**src/rtl/alu_pkg.sv**
```systemverilog
`default_nettype none
// ============================================================================
// Module  : alu_pkg
// Brief   : Shared types and constants for the ALU output pipeline.
// Revision: 1.0 - initial release
// ============================================================================
package alu_pkg;

    localparam int FLAG_W = 4;

    typedef struct packed {
        logic neg;
        logic zero;
        logic carry;
        logic ovf;
    } alu_flags_t;

endpackage
`default_nettype wire

```
**src/rtl/alu_pipe_slice.sv**
```systemverilog
`default_nettype none
// ============================================================================
// Module  : alu_pipe_slice
// Brief   : One register slice of the ALU output pipeline (valid, result, flags).
// Revision: 1.0 - initial release
// ============================================================================
module alu_pipe_slice
    import alu_pkg::*;
#(
    parameter int WIDTH = 4
) (
    input  logic             clk,
    input  logic             reset,
    input  logic             load,
    input  logic             flush,
    input  logic             in_valid,
    input  logic [WIDTH-1:0] in_result,
    input  alu_flags_t       in_flags,
    output logic             valid,
    output logic [WIDTH-1:0] result,
    output alu_flags_t       flags
);

    logic             r_valid;
    logic [WIDTH-1:0] r_result;
    alu_flags_t       r_flags;

    // Payload loads regardless of flush; only the valid bit is invalidated.
    always_ff @(posedge clk or negedge reset) begin
        if (!reset) begin
            r_valid  <= 1'b0;
            r_result <= '0;
            r_flags  <= '0;
        end else begin
            if (flush) begin
                r_valid <= 1'b0;
            end else if (load) begin
                r_valid <= in_valid;
            end
            if (load) begin
                r_result <= in_result;
                r_flags  <= in_flags;
            end
        end
    end

    assign valid  = r_valid;
    assign result = r_result;
    assign flags  = r_flags;

endmodule
`default_nettype wire

```
**src/rtl/alu_out_pipe.sv**
```systemverilog
`default_nettype none
// ============================================================================
// Module  : alu_out_pipe
// Brief   : Stallable, flushable output pipeline for ALU result and flags,
//           with sticky flag accumulation and occupancy count.
// Revision: 1.0 - initial release
// ============================================================================
module alu_out_pipe
    import alu_pkg::*;
#(
    parameter  int WIDTH  = 4,
    parameter  int STAGES = 2,
    localparam int CW     = $clog2(STAGES + 1)
) (
    input  logic             clk,
    input  logic             reset,
    input  logic             in_valid,
    output logic             in_ready,
    input  logic [WIDTH-1:0] in_result,
    input  alu_flags_t       in_flags,
    output logic             out_valid,
    input  logic             out_ready,
    output logic [WIDTH-1:0] out_result,
    output alu_flags_t       out_flags,
    input  logic             flush,
    input  logic             clr_sticky,
    output alu_flags_t       sticky_flags,
    output logic [CW-1:0]    count
);

    logic [STAGES-1:0] w_v;
    logic [STAGES-1:0] w_v_in;
    logic [STAGES-1:0] w_load;
    logic [STAGES-1:0] w_adv;
    logic [WIDTH-1:0]  w_res    [STAGES];
    logic [WIDTH-1:0]  w_res_in [STAGES];
    alu_flags_t        w_flg    [STAGES];
    alu_flags_t        w_flg_in [STAGES];

    logic              w_accept;
    logic              w_consume;
    logic              w_consume_eff;
    logic [CW-1:0]     r_count;
    alu_flags_t        r_sticky;

    // Ready chain walks from the output back towards the input.
    always_comb begin
        w_adv  = '0;
        w_load = '0;
        w_adv[STAGES-1]  = w_v[STAGES-1] & out_ready;
        w_load[STAGES-1] = ~w_v[STAGES-1] | w_adv[STAGES-1];
        for (int k = STAGES - 2; k >= 0; k--) begin
            w_adv[k]  = w_v[k] & w_load[k+1];
            w_load[k] = ~w_v[k] | w_adv[k];
        end
    end

    for (genvar k = 0; k < STAGES; k++) begin : g_slice
        if (k == 0) begin : g_head
            assign w_v_in[k]   = in_valid;
            assign w_res_in[k] = in_result;
            assign w_flg_in[k] = in_flags;
        end else begin : g_body
            assign w_v_in[k]   = w_v[k-1];
            assign w_res_in[k] = w_res[k-1];
            assign w_flg_in[k] = w_flg[k-1];
        end

        alu_pipe_slice #(
            .WIDTH (WIDTH)
        ) u_slice (
            .clk       (clk),
            .reset     (reset),
            .load      (w_load[k]),
            .flush     (flush),
            .in_valid  (w_v_in[k]),
            .in_result (w_res_in[k]),
            .in_flags  (w_flg_in[k]),
            .valid     (w_v[k]),
            .result    (w_res[k]),
            .flags     (w_flg[k])
        );
    end

    assign in_ready   = w_load[0];
    assign out_valid  = w_v[STAGES-1];
    assign out_result = out_valid ? w_res[STAGES-1] : '0;
    assign out_flags  = out_valid ? w_flg[STAGES-1] : '0;

    assign w_accept      = in_valid & in_ready;
    assign w_consume     = out_valid & out_ready;
    assign w_consume_eff = w_consume & ~flush;

    always_ff @(posedge clk or negedge reset) begin
        if (!reset) begin
            r_count <= '0;
        end else if (flush) begin
            r_count <= '0;
        end else if (w_accept && !w_consume) begin
            r_count <= r_count + CW'(1);
        end else if (!w_accept && w_consume) begin
            r_count <= r_count - CW'(1);
        end
    end

    // A clear coinciding with a consume keeps only the consumed flags.
    always_ff @(posedge clk or negedge reset) begin
        if (!reset) begin
            r_sticky <= '0;
        end else if (clr_sticky) begin
            r_sticky <= w_consume_eff ? out_flags : '0;
        end else if (w_consume_eff) begin
            r_sticky <= r_sticky | out_flags;
        end
    end

    assign sticky_flags = r_sticky;
    assign count        = r_count;

endmodule
`default_nettype wire

```
**config.mk**
```make
export PLATFORM = ihp-sg13g2
export DESIGN_NAME = alu_out_pipe
export DESIGN_NICKNAME = d
export VERILOG_FILES = /design/src/rtl/alu_pkg.sv /design/src/rtl/alu_pipe_slice.sv /design/src/rtl/alu_out_pipe.sv
export SDC_FILE = /design/constraint.sdc
export NUM_CORES = 1
export LEC_CHECK = 0
export BUFFER_PORTS_ARGS = -buffer_cell sg13g2_buf_2
export CAP_MARGIN = 5
export CORE_AREA = 22 22 102 105
export CTS_CLUSTER_SIZE = 8
export DETAILED_ROUTE_END_ITERATION = 7
export DIE_AREA = 0 0 124 127
export PLACE_DENSITY = 0.48
export SETUP_SLACK_MARGIN = 0.05
export SLEW_MARGIN = 20
export SYNTH_ARGS = -nofsm -noshare
export SYNTH_HDL_FRONTEND = slang
export SYNTH_SLANG_ARGS = --single-unit
export TNS_END_PERCENT = 20
```
**constraint.sdc**
```tcl
create_clock -name clk -period 1.3 [get_ports clk]
set_clock_uncertainty 0.15 [all_clocks]
set_input_delay 0.26 -clock clk [delete_from_list [all_inputs] [get_ports clk]]
set_output_delay 0.26 -clock clk [all_outputs]
set_load 0.01 [all_outputs]
```
# Yosys cells after proc, flatten, opt, wreduce, memory -nomap -nowiden
# Index checks and enable logic that the tools add are counted.
[totals]
mem_count = 0
register_bits = 24
mem_bits_rw = 0
latchBits = 0
out_inout_bits = 16
input_bits = 14
wordCells = 49
mem_bits_ro = 0
[classes]
div = 0
n_shift = 0
n_mul = 0
magnitude_cmp = 0
eq_ne = 0
addsub = 2
muxes = 12
bitwise = 10
reduce_logical = 8
[op_table]
columns = ["cell", "count"]
rows = [
  ["two-way mux 4 bit", 5],
  ["two-way mux 2 bit", 3],
  ["nonzero test 2 bit", 3],
  ["AND 1 bit", 4],
  ["two-way mux 1 bit", 4],
  ["OR 4 bit", 1],
  ["NOT 1 bit", 3],
  ["nonzero test 3 bit", 1],
  ["adder 2 x 1 -> 2 bit (second input constant)", 1],
  ["logical AND 1 bit", 2],
  ["logical NOT 1 bit", 2],
  ["OR 1 bit", 2],
  ["subtractor 2 x 1 -> 2 bit (second input constant)", 1],
]

# Longest topological paths before layout
# Gate-level depths: netlist (run 1).
[depth]
word_depth = 10
mapped_depth = 5

# By module
# Synthesis (run 1) repeated with hierarchy kept, for this count alone.
[hier_totals]
hier_cells = 81
area_unflattened_um2 = 1930.4
[modules_own_cells]
columns = ["mod", "cells_each", "seq_area_each_um2", "area_each_um2", "instances"]
rows = [
  ["alu_pipe_slice", 21, 440.9, 662.3, 2],
  ["alu_out_pipe", 39, 293.9, 605.9, 1],
]

# Worst setup path after synthesis (run 1)
# Ideal clock, no wire load.
[synth_timing]
path_type = "input port to output port"
startpoint = "in out_ready"
endpoint = "out in_ready"
t_arrival_ns = 0.653
cell_stages = 4
setup_slack_ns = 0.237
required_time_ns = 0.890
path_buffers = 2
path_cell_list = "nand2b_2 -> buf_8 -> or2_1 -> buf_8"
[synth_between]
elab_chain_cells = 4
[synth_lines]
columns = ["item", "line", "source"]
rows = [
  ["from (decl)", "alu_out_pipe.sv:22", "input logic out_ready,"],
  ["AND 1 bit", "alu_out_pipe.sv:50", "w_adv[STAGES-1] = w_v[STAGES-1] & out_ready;"],
  ["OR 1 bit", "alu_out_pipe.sv:51", "w_load[STAGES-1] = ~w_v[STAGES-1] | w_adv[STAGES-1];"],
  ["AND 1 bit", "alu_out_pipe.sv:53", "w_adv[k] = w_v[k] & w_load[k+1];"],
  ["OR 1 bit", "alu_out_pipe.sv:54", "w_load[k] = ~w_v[k] | w_adv[k];"],
  ["to (decl)", "alu_out_pipe.sv:18", "output logic in_ready,"],
]
# Every way passes these cells.

# Worst setup path in the final report (run 1)
[layout_timing]
startpoint = "reg g_slice[1].u_slice.r_valid"
endpoint = "out in_ready"
[layout_between]
elab_chain_cells = 4
[layout_lines]
columns = ["item", "line", "source"]
rows = [
  ["from (decl)", "alu_pipe_slice.sv:24", "logic r_valid;"],
  ["from (signal assigned)", "alu_pipe_slice.sv:38", "r_valid <= in_valid;"],
  ["AND 1 bit or NOT 1 bit (tied branches)", "alu_out_pipe.sv:50, alu_out_pipe.sv:51", ""],
  ["OR 1 bit *", "alu_out_pipe.sv:51", ""],
  ["AND 1 bit *", "alu_out_pipe.sv:53", ""],
  ["OR 1 bit *", "alu_out_pipe.sv:54", ""],
]
# Mark *: on every way between the ends. The rest lies on a longest branch, timed or not.

==> impl_metrics.tcl, run 1 <==
set metrics [dict create \
    synth_nets 92 \
    reg2reg_from "g_slice[1].u_slice.valid" \
    drc 0 \
    slew_violations 0 \
    taps 0 \
    ys.warnings.count 1 \
    postRouteWirelength_mm 3.211 \
    io_pins 30 \
    wl_per_cell_um 27.92 \
    seq_power_share_pct 73.0 \
    syn_inst 78 \
    clk_latency_ns 0.19 \
    p_per_area_nw_per_um2 661.3 \
    num_rows 21 \
    grt.total_usage_pct 3.026 \
    syn_area_per_cell_um2 23.73 \
    ys.flop_type "dfrbpq_1" \
    drv_fanout 0 \
    initial_utilization_pct 29.26 \
    slew_headroom_pct 90.99 \
    ys_top_cells_by_area "dfrbpq_1, mux2_2, mux2_1, and2_1, a22oi_1" \
    overflow 0 \
    vias 641 \
    cellInternalPower_uw 1232 \
    ys_seq_area_share_pct 63.54 \
    holdCritPathClass "input pin to flip-flop" \
    synth_seq_cells 24 \
    post-cts-setup-buffer-count 0 \
    synthDistinctLibCells 19 \
    worstPathArrival_ns 0.75 \
    status "completed" \
    fmax_ghz 0.8610 \
    crit_chain "nand2b_2, or2_1, buf_2" \
    critical_path.startpoint "g_slice[1].u_slice.valid" \
    cts_root_buf "buf_4" \
    n_antenna_cell 0 \
    grt_antenna_before_repair 0 \
    rsz0062_at_grt "no" \
    post-dp-hpwl_mm 2.650 \
    grt_pass1_wl_mm 4.910 \
    finalSetupTns_ns 0 \
    post-route-min-period_ns 1.161 \
    drt-vias-per-instance 5.574 \
    clockBufferDepth 2 \
    numClockSinks 24 \
    critPathKind "flip-flop to primary output" \
    io_buffers 29 \
    synth_area_um2 1851 \
    dr.pass1.iters 2 \
    max-vdd-ir-drop_uv 3358 \
    cts_hold_buf 0 \
    critical_path.max_fanout 8 \
    worstMarginPinSlew_ns 0.2260 \
    area.growth.synth_to_final_pct 17.74 \
    fin_util_pct 34.45 \
    period_share_pct 89.34 \
    layout-drive-gt1-share_pct 40.00 \
    core_area_um2 6325 \
    netlist.area_leader.share_pct 63.54 \
    fillers 423 \
    p_sw_uw 208.9 \
    final_net_count 131 \
    htree_num_levels 2 \
    chipHeight_um 127 \
    comb_power_share_pct 6.9 \
    sw_frac_of_total_pct 14.49 \
    synth.most_common_cell "dfrbpq_1" \
    setup.worst_path.end_class "primary output" \
    cts_buffers 5 \
    gp_congestion 0.5402 \
    fin_area_um2 2179 \
    final_hold_viol_count 0 \
    crit_end "in_ready" \
    cts.clk_slew.worst_paths_ns 0.05 \
    yosys-top-cells-count "dfrbpq_1, and2_1, mux2_1, mux2_2, inv_1" \
    critPathLaunchType "flip-flop" \
    grt_pass1_vias 738 \
    die_area_um2 15750 \
    drv_cap 0 \
    placed_area_um2 2105 \
    synth_top_area_cell "dfrbpq_1" \
    reg2reg_depth 4 \
    setup_viol 0 \
    cpMaxStageDelayCell "dfrbpq_2" \
    drt-initial-drc-count 35 \
    clkPwrFrac_pct 20.1 \
    cts_tree "done" \
    cp.required_ns 0.89 \
    r2r_end "g_slice[0].u_slice.flags[0]" \
    max_stage_delay_ns 0.24 \
    die_w_um 124 \
    grt_start_max_net_pins 9 \
    r2r_setup_slack_ns 0.27 \
    ant_nets 0 \
    p_leak_uw 0.2687 \
]
## power groups by stage
| stage | Combinational [µW] | Clock (µW) | Sequential, µW |
|---|---|---|---|
| after floorplan | 53.0 | 0 | 1060 |
| after global placement | 100 | 0 | 1060 |
| after detailed placement | 101 | 0 | 1060 |
| after CTS | 102 | 300 | 1050 |
| after global routing | 109 | 329 | 1060 |
| final | 99.2 | 290 | 1050 |
## area by class of cell
type	count	area, µm²	area share, %
Inverter	7	38.10	1.749
Timing Repair Buffer	35	310.3	14.24
Sequential cell	24	1178	54.04
Multi-Input combinational cell	44	580.6	26.64
Clock buffer	5	72.58	3.331
## cells in the final DEF (no fill, tap or decap)
cell type  instances
dfrbpq_1          23
buf_1              4
or3_1              1
or2_1              1
mux2_2             8
nor2b_1            1
nor2_1             2
nand2_1            1
nand2b_2           1
dfrbpq_2           1
a22oi_1            5
mux2_1             8
o21ai_1            1
nand3_1            2
inv_1              7
buf_2             31
a21oi_1            3
buf_4              5
xor2_1             1
and2_1             8
a21o_1             1
## worst min-delay path by stage
stage / slack, ns / startpoint / endpoint / cells past startpoint
floorplan: 0.13 / g_slice[0].u_slice.valid / g_slice[1].u_slice.valid / 2
global placement: 0.15 / count[1] / count[1] / 2
detailed placement: 0.15 / count[1] / count[1] / 2
CTS: 0.06 / flush / count[1] / 2
global route: 0.06 / flush / count[1] / 2
finish: 0.06 / flush / count[1] / 2
## sequential cells by signal, indices dropped and copies added (netlist names)
register                flops
g_slice.u_slice.result      8
g_slice.u_slice.flags       8
g_slice.u_slice.valid       2
sticky_flags                4
count                       2
## critical path: cells and delay by family (launching register included)
kind	cells	cell delay, ns
buffers and inverters	1	0.11
DFF	1	0.24
and+or+nand+nor	2	0.22
## per-layer routing
metal	vias up	global-route usage, %	wire (µm)	share of wire, %
Metal1	362	-	-	-
Metal2	277	6.141	1443	45
Metal3	2	5.940	1764	55
Metal4	0	0	3	0.093
Metal5	-	0	0	0
## stage by stage
stage                     hold WS (ns)  instances  total power [µW]  setup WS [ns]
final                          0.06363        115              1441         0.1385
after global routing           0.05661        115              1494        0.07193
after CTS                      0.05907        115              1455        0.05658
after detailed placement        0.1518        110              1165         0.1225
after global placement          0.1468        110              1164         0.1313
after floorplan                 0.1255         78              1113         0.2369
## kinds of logic after synthesis
| logic type | count (synthesis) | share of synthesized area [%] |
|---|---|---|
| flip-flops | 24 | 63.54 |
| AND/OR/NAND/NOR | 17 | 8.530 |
| buffers and inverters | 10 | 5.099 |
| multiplexers | 16 | 16.47 |
| XOR/XNOR | 1 | 0.7844 |
| AO/OA/AOI/OAI | 10 | 5.579 |
## repair_timing
item,CTS,global route
resized for setup,0,1
endpoints found under the hold margin,0,0
endpoints found under the setup margin,0,6
Note: power is estimated with default switching activity, not from simulation.
==> run 2: changes to the inputs <==
--- a/config.mk
+++ b/config.mk
@@ -5,13 +5,13 @@
 export SDC_FILE = /design/constraint.sdc
 export NUM_CORES = 1
 export LEC_CHECK = 0
-export BUFFER_PORTS_ARGS = -buffer_cell sg13g2_buf_2
 export CAP_MARGIN = 5
 export CORE_AREA = 22 22 102 105
 export CTS_CLUSTER_SIZE = 8
 export DETAILED_ROUTE_END_ITERATION = 7
 export DIE_AREA = 0 0 124 127
-export PLACE_DENSITY = 0.48
+export DONT_BUFFER_PORTS = 1
+export PLACE_DENSITY = 0.42
 export SETUP_SLACK_MARGIN = 0.05
 export SLEW_MARGIN = 20
 export SYNTH_ARGS = -nofsm -noshare
==> run 2 against run 1 <==
Net effect:
- combinational power shrank 39%
- worst hold slack worse by 0.049 ns
- highest routed layer is now Metal5
- sequential power about the same
- clock-buffer cell count is the same
- via count decreased by 7.8%
- critical path type unchanged
- routed wire length rose by 1.7%
==> impl_metrics.tcl, run 2 (synthesis results as in run 1) <==
set metrics [dict create \
    num_rows 21 \
    overflow 0 \
    initial_utilization_pct 29.26 \
    cts_tree "done" \
    holdCritPathClass "input pin to asynchronous set/reset pin" \
    status "completed" \
    grt.total_usage_pct 3.110 \
    die_w_um 124 \
    drt-vias-per-instance 6.640 \
    cts_root_buf "buf_4" \
    cts_buffers 5 \
    dr_wl_metal4_um 11 \
    die_area_um2 15750 \
    final_hold_viol_count 0 \
    grt_pass1_vias 648 \
    wl_metal3_mm 1.604 \
    drv_cap 0 \
    setup_viol 0 \
    n_antenna_cell 0 \
    postRouteWirelength_mm 3.266 \
    final_common_cell "dfrbpq_1" \
    instances_no_fill 89 \
    critical_path.max_fanout 8 \
    htree_num_levels 2 \
    area.growth.synth_to_final_pct 5.981 \
    wl_per_cell_um 36.70 \
    fmax_ghz 0.8429 \
    drt-initial-drc-count 6 \
    max-vdd-ir-drop_uv 3956 \
    rsz0062_at_grt "yes" \
    worstPathArrival_ns 0.78 \
    cp.required_ns 0.89 \
    gp_congestion 0.5203 \
    grt_start_max_net_pins 25 \
    io_pins 30 \
    vias 591 \
    drc 0 \
    setup.worst_path.end_class "primary output" \
    ant_nets 0 \
    numClockSinks 24 \
    cts.clk_slew.worst_paths_ns 0.04 \
    metal2Wirelength_mm 1.646 \
    grt_antenna_before_repair 0 \
    post-dp-hpwl_mm 2.524 \
    taps 0 \
    p_leak_uw 0.2820 \
    clockBufferDepth 2 \
    slew_violations 0 \
    layout-drive-gt1-share_pct 19.10 \
    slew_headroom_pct 93.11 \
    final_cell_mix "dfrbpq_1, and2_1, mux2_2, mux2_1" \
    io_buffers 0 \
    finalSetupTns_ns 0 \
    clk_latency_ns 0.19 \
    grt_pass1_wl_mm 4.960 \
    core_area_um2 6325 \
    final_net_count 105 \
    worstMarginPinSlew_ns 0.1728 \
    chipHeight_um 127 \
    p_per_area_nw_per_um2 719.6 \
    critPathKind "flip-flop to primary output" \
    post-route-min-period_ns 1.186 \
    dp_cells 80 \
    drv_fanout 0 \
    dr.pass1.iters 4 \
    critPathLaunchType "flip-flop" \
    period_share_pct 91.26 \
]
## run 2: metrics by stage
step	utilization (%)	cell area [µm²]	power [µW]	worst slack, ns	hold WS [ns]
after floorplan	-	1851	1113	0.2369	0.1255
after global placement	29.06	1838	1127	0.2106	0.1527
after detailed placement	29.06	1838	1128	0.1805	0.1535
after CTS	30.52	1931	1423	0.05093	0.01950
after global routing	31.01	1961	1460	0.04251	0.007012
final	31.01	1961	1411	0.1137	0.01500
## run 2: cell type report
cell class / count / area (µm²)
Fill cell: 416 / 4364
Inverter: 7 / 38.10
Timing Repair Buffer: 9 / 90.72
Sequential cell: 24 / 1178
Multi-Input combinational cell: 44 / 582.4
Clock buffer: 5 / 72.58
## run 2: path summary, 6_finish.rpt
kind | start | endpoint | slack (ns) | depth (start not counted)
min in group clk | in_valid | g_slice[0].u_slice.valid | 0.03 | 2
max | g_slice[1].u_slice.valid | in_ready | 0.11 | 3
max reg2reg | g_slice[1].u_slice.valid | g_slice[0].u_slice.flags[2] | 0.31 | 4
min reg2reg | g_slice[0].u_slice.valid | g_slice[1].u_slice.valid | 0.17 | 2
max in group asynchronous | reset | sticky_flags[2] | 0.96 | 0
min | reset | g_slice[1].u_slice.result[2] | 0.01 | 0
## run 2: report_power, final
part	total [µW]	internal (µW)	switching, µW
sequential	1060	1030	23.4
clock	293	142	151
combinational	61.0	38.4	22.5
total	1410	1210	197
## run 2: worst max-delay path, cell delays in order (launching register included)
cell and delay [ns]:
dfrbpq_2 0.25, nand2b_2 0.07, or2_2 0.17, buf_8 0.10
## run 2: repair_timing
item | 4_1_cts | 5_1_grt
gates cloned | 0 | 0
endpoints found under the hold margin | 4 | 0
setup buffers | 0 | 3
pin swaps | 0 | 1
setup endpoints to repair | 6 | 1
resized for setup | 2 | 1
hold buffers | 1 | 0
## run 2: routing by layer
layer	global-route usage, %	vias up	share of wire [%]
Metal1	-	308	-
Metal3	5.360	14	49
Metal2	7.333	267	50
Metal5	0	-	0.061
Metal4	0	2	0.34
==> run 3: changes to the inputs <==
--- a/config.mk
+++ b/config.mk
@@ -6,10 +6,10 @@
 export NUM_CORES = 1
 export LEC_CHECK = 0
 export CAP_MARGIN = 5
-export CORE_AREA = 22 22 102 105
+export CORE_AREA = 22 22 88 123
 export CTS_CLUSTER_SIZE = 8
 export DETAILED_ROUTE_END_ITERATION = 7
-export DIE_AREA = 0 0 124 127
+export DIE_AREA = 0 0 110 145
 export DONT_BUFFER_PORTS = 1
 export PLACE_DENSITY = 0.42
 export SETUP_SLACK_MARGIN = 0.05
==> run 3 against run 2 <==
Net effect:
- first-iteration DRC count grew to 6.2 times the previous value
- final cell count is 3.4% lower
- global-route usage shrank 0.10 points
- non-clock buffer count decreased by 3
- flip-flop and latch count unchanged
- register-to-register slack barely moved
- die area is 1.3% higher
- fmax barely moved
==> impl_metrics.tcl, run 3 (synthesis results as in run 1) <==
set metrics [dict create \
    core_area_um2 6463 \
    gp_congestion 0.5201 \
    grt_antenna_before_repair 0 \
    post-route-min-period_ns 1.185 \
    cts_tree "done" \
    n_antenna_cell 0 \
    cp.required_ns 0.89 \
    power.total_uw 1413 \
    die_w_um 110 \
    final_hold_viol_count 0 \
    clockBufferDepth 2 \
    grt.total_usage_pct 3.010 \
    fin_util_pct 29.87 \
    critPathKind "flip-flop to primary output" \
    setup_viol 0 \
    p_leak_uw 0.2913 \
    max_stage_delay_ns 0.24 \
    vias 543 \
    grt_pass1_wl_mm 4.730 \
    initial_utilization_pct 28.64 \
    grt_start_max_net_pins 25 \
    chipHeight_um 145 \
    slew_violations 0 \
    drc 0 \
    setup.worst_path.end_class "primary output" \
    clk_latency_ns 0.19 \
    drt-vias-per-instance 6.314 \
    overflow 0 \
    drv_cap 0 \
    worstMarginPinSlew_ns 0.2367 \
    reg2reg_from "g_slice[1].u_slice.valid" \
    r2r_end "g_slice[1].u_slice.flags[3]" \
    finalSetupTns_ns 0 \
    drv_fanout 0 \
    grt_pass1_vias 624 \
    seqCellArea_um2 1178 \
    final_common_cell "dfrbpq_1" \
    rsz0062_at_grt "yes" \
    drt-initial-drc-count 37 \
    taps 0 \
    io_buffers 0 \
    max-vdd-ir-drop_uv 5063 \
    ant_nets 0 \
    cpMaxStageDelayCell "dfrbpq_2" \
    final_net_count 102 \
    worstPathArrival_ns 0.78 \
    p_per_area_nw_per_um2 731.9 \
    cts_buffers 5 \
    fillers 428 \
    r2r_setup_slack_ns 0.30 \
    slew_headroom_pct 90.56 \
    numClockSinks 24 \
    status "completed" \
    period_share_pct 91.17 \
    dp_cells 78 \
    dr.pass1.iters 4 \
    wl_per_cell_um 36.90 \
    fmax_ghz 0.8437 \
    cts_root_buf "buf_4" \
    htree_num_levels 2 \
    instances_no_fill 86 \
    num_rows 26 \
    io_pins 30 \
    critPathLaunchType "flip-flop" \
    critical_path.max_fanout 8 \
    crit_chain "nand2b_2, or2_1, buf_4" \
    final_cell_mix "dfrbpq_1, and2_1, mux2_2, mux2_1, inv_1" \
    cts.clk_slew.worst_paths_ns 0.04 \
    multiInputGateArea_um2 580.6 \
    postRouteWirelength_mm 3.173 \
    reg2reg_depth 3 \
    layout-drive-gt1-share_pct 19.77 \
    holdCritPathClass "input pin to asynchronous set/reset pin" \
    post-dp-hpwl_mm 2.433 \
    area.growth.synth_to_final_pct 4.314 \
    die_area_um2 15950 \
]
==> run 3: cell count changes in the layout (fill, tap and decap cells not counted) <==
cell / previous run / this run
buf_8: 1 / 0
or2_2: 1 / 0
buf_1: 7 / 3
buf_2: 0 / 1
or2_1: 0 / 1
buf_4: 5 / 6
==> run 3: metrics by stage <==
step | area (µm²) | setup WS [ns] | hold WS, ns
detailed placement | 1823 | 0.2141 | 0.1453
CTS | 1914 | 0.06640 | 0.01598
floorplan | 1851 | 0.2369 | 0.1255
finish | 1931 | 0.1148 | 0.01642
global placement | 1823 | 0.2213 | 0.1447
global route | 1931 | 0.02225 | 0.007146
==> run 3: worst max-delay path by stage <==
stage | start | to | slack, ns
3_5_place_dp | out_ready | g_slice[1].u_slice.flags[3] | 0.21
3_3_place_gp | out_ready | g_slice[1].u_slice.result[1] | 0.22
4_1_cts | g_slice[1].u_slice.valid | in_ready | 0.07
6_report | g_slice[1].u_slice.valid | in_ready | 0.11
5_1_grt | g_slice[1].u_slice.valid | in_ready | 0.02
2_1_floorplan | out_ready | in_ready | 0.24
==> run 3: cell type report <==
type	instances	share of cell area [%]
sequential	24	61.00
multi-input combinational	44	30.08
inverter	7	1.974
clock buffer	5	3.759
timing repair buffer	6	3.195
==> run 3: report_power, final <==
| part | internal [µW] | switching [µW] |
|---|---|---|
| sequential | 1030 | 23.0 |
| combinational | 37.5 | 22.2 |
| clock | 142 | 155 |
| total | 1210 | 200 |
==> run 3: timing repair <==
item / CTS / global route
hold buffers: 1 / 0
setup buffers: 0 / 2
gates resized for setup: 1 / 1
hold endpoints to repair: 4 / 0
endpoints found under the setup margin: 8 / 8
pin swaps: 0 / 1
==> run 3: metal layers <==
layer   vias to the layer above  wire length [µm]  track usage [%]
Metal5                        -                 0                0
Metal4                        0                 2                0
Metal3                        2              1525            5.035
Metal2                      239              1645            7.265
Metal1                      302                 -                -
==> run 3: worst max-delay path, delay by kind of cell, from the launching register on <==
family | cells | cell delay, ns
simple gates | 2 | 0.22
flops | 1 | 0.24
buf+inv | 1 | 0.12
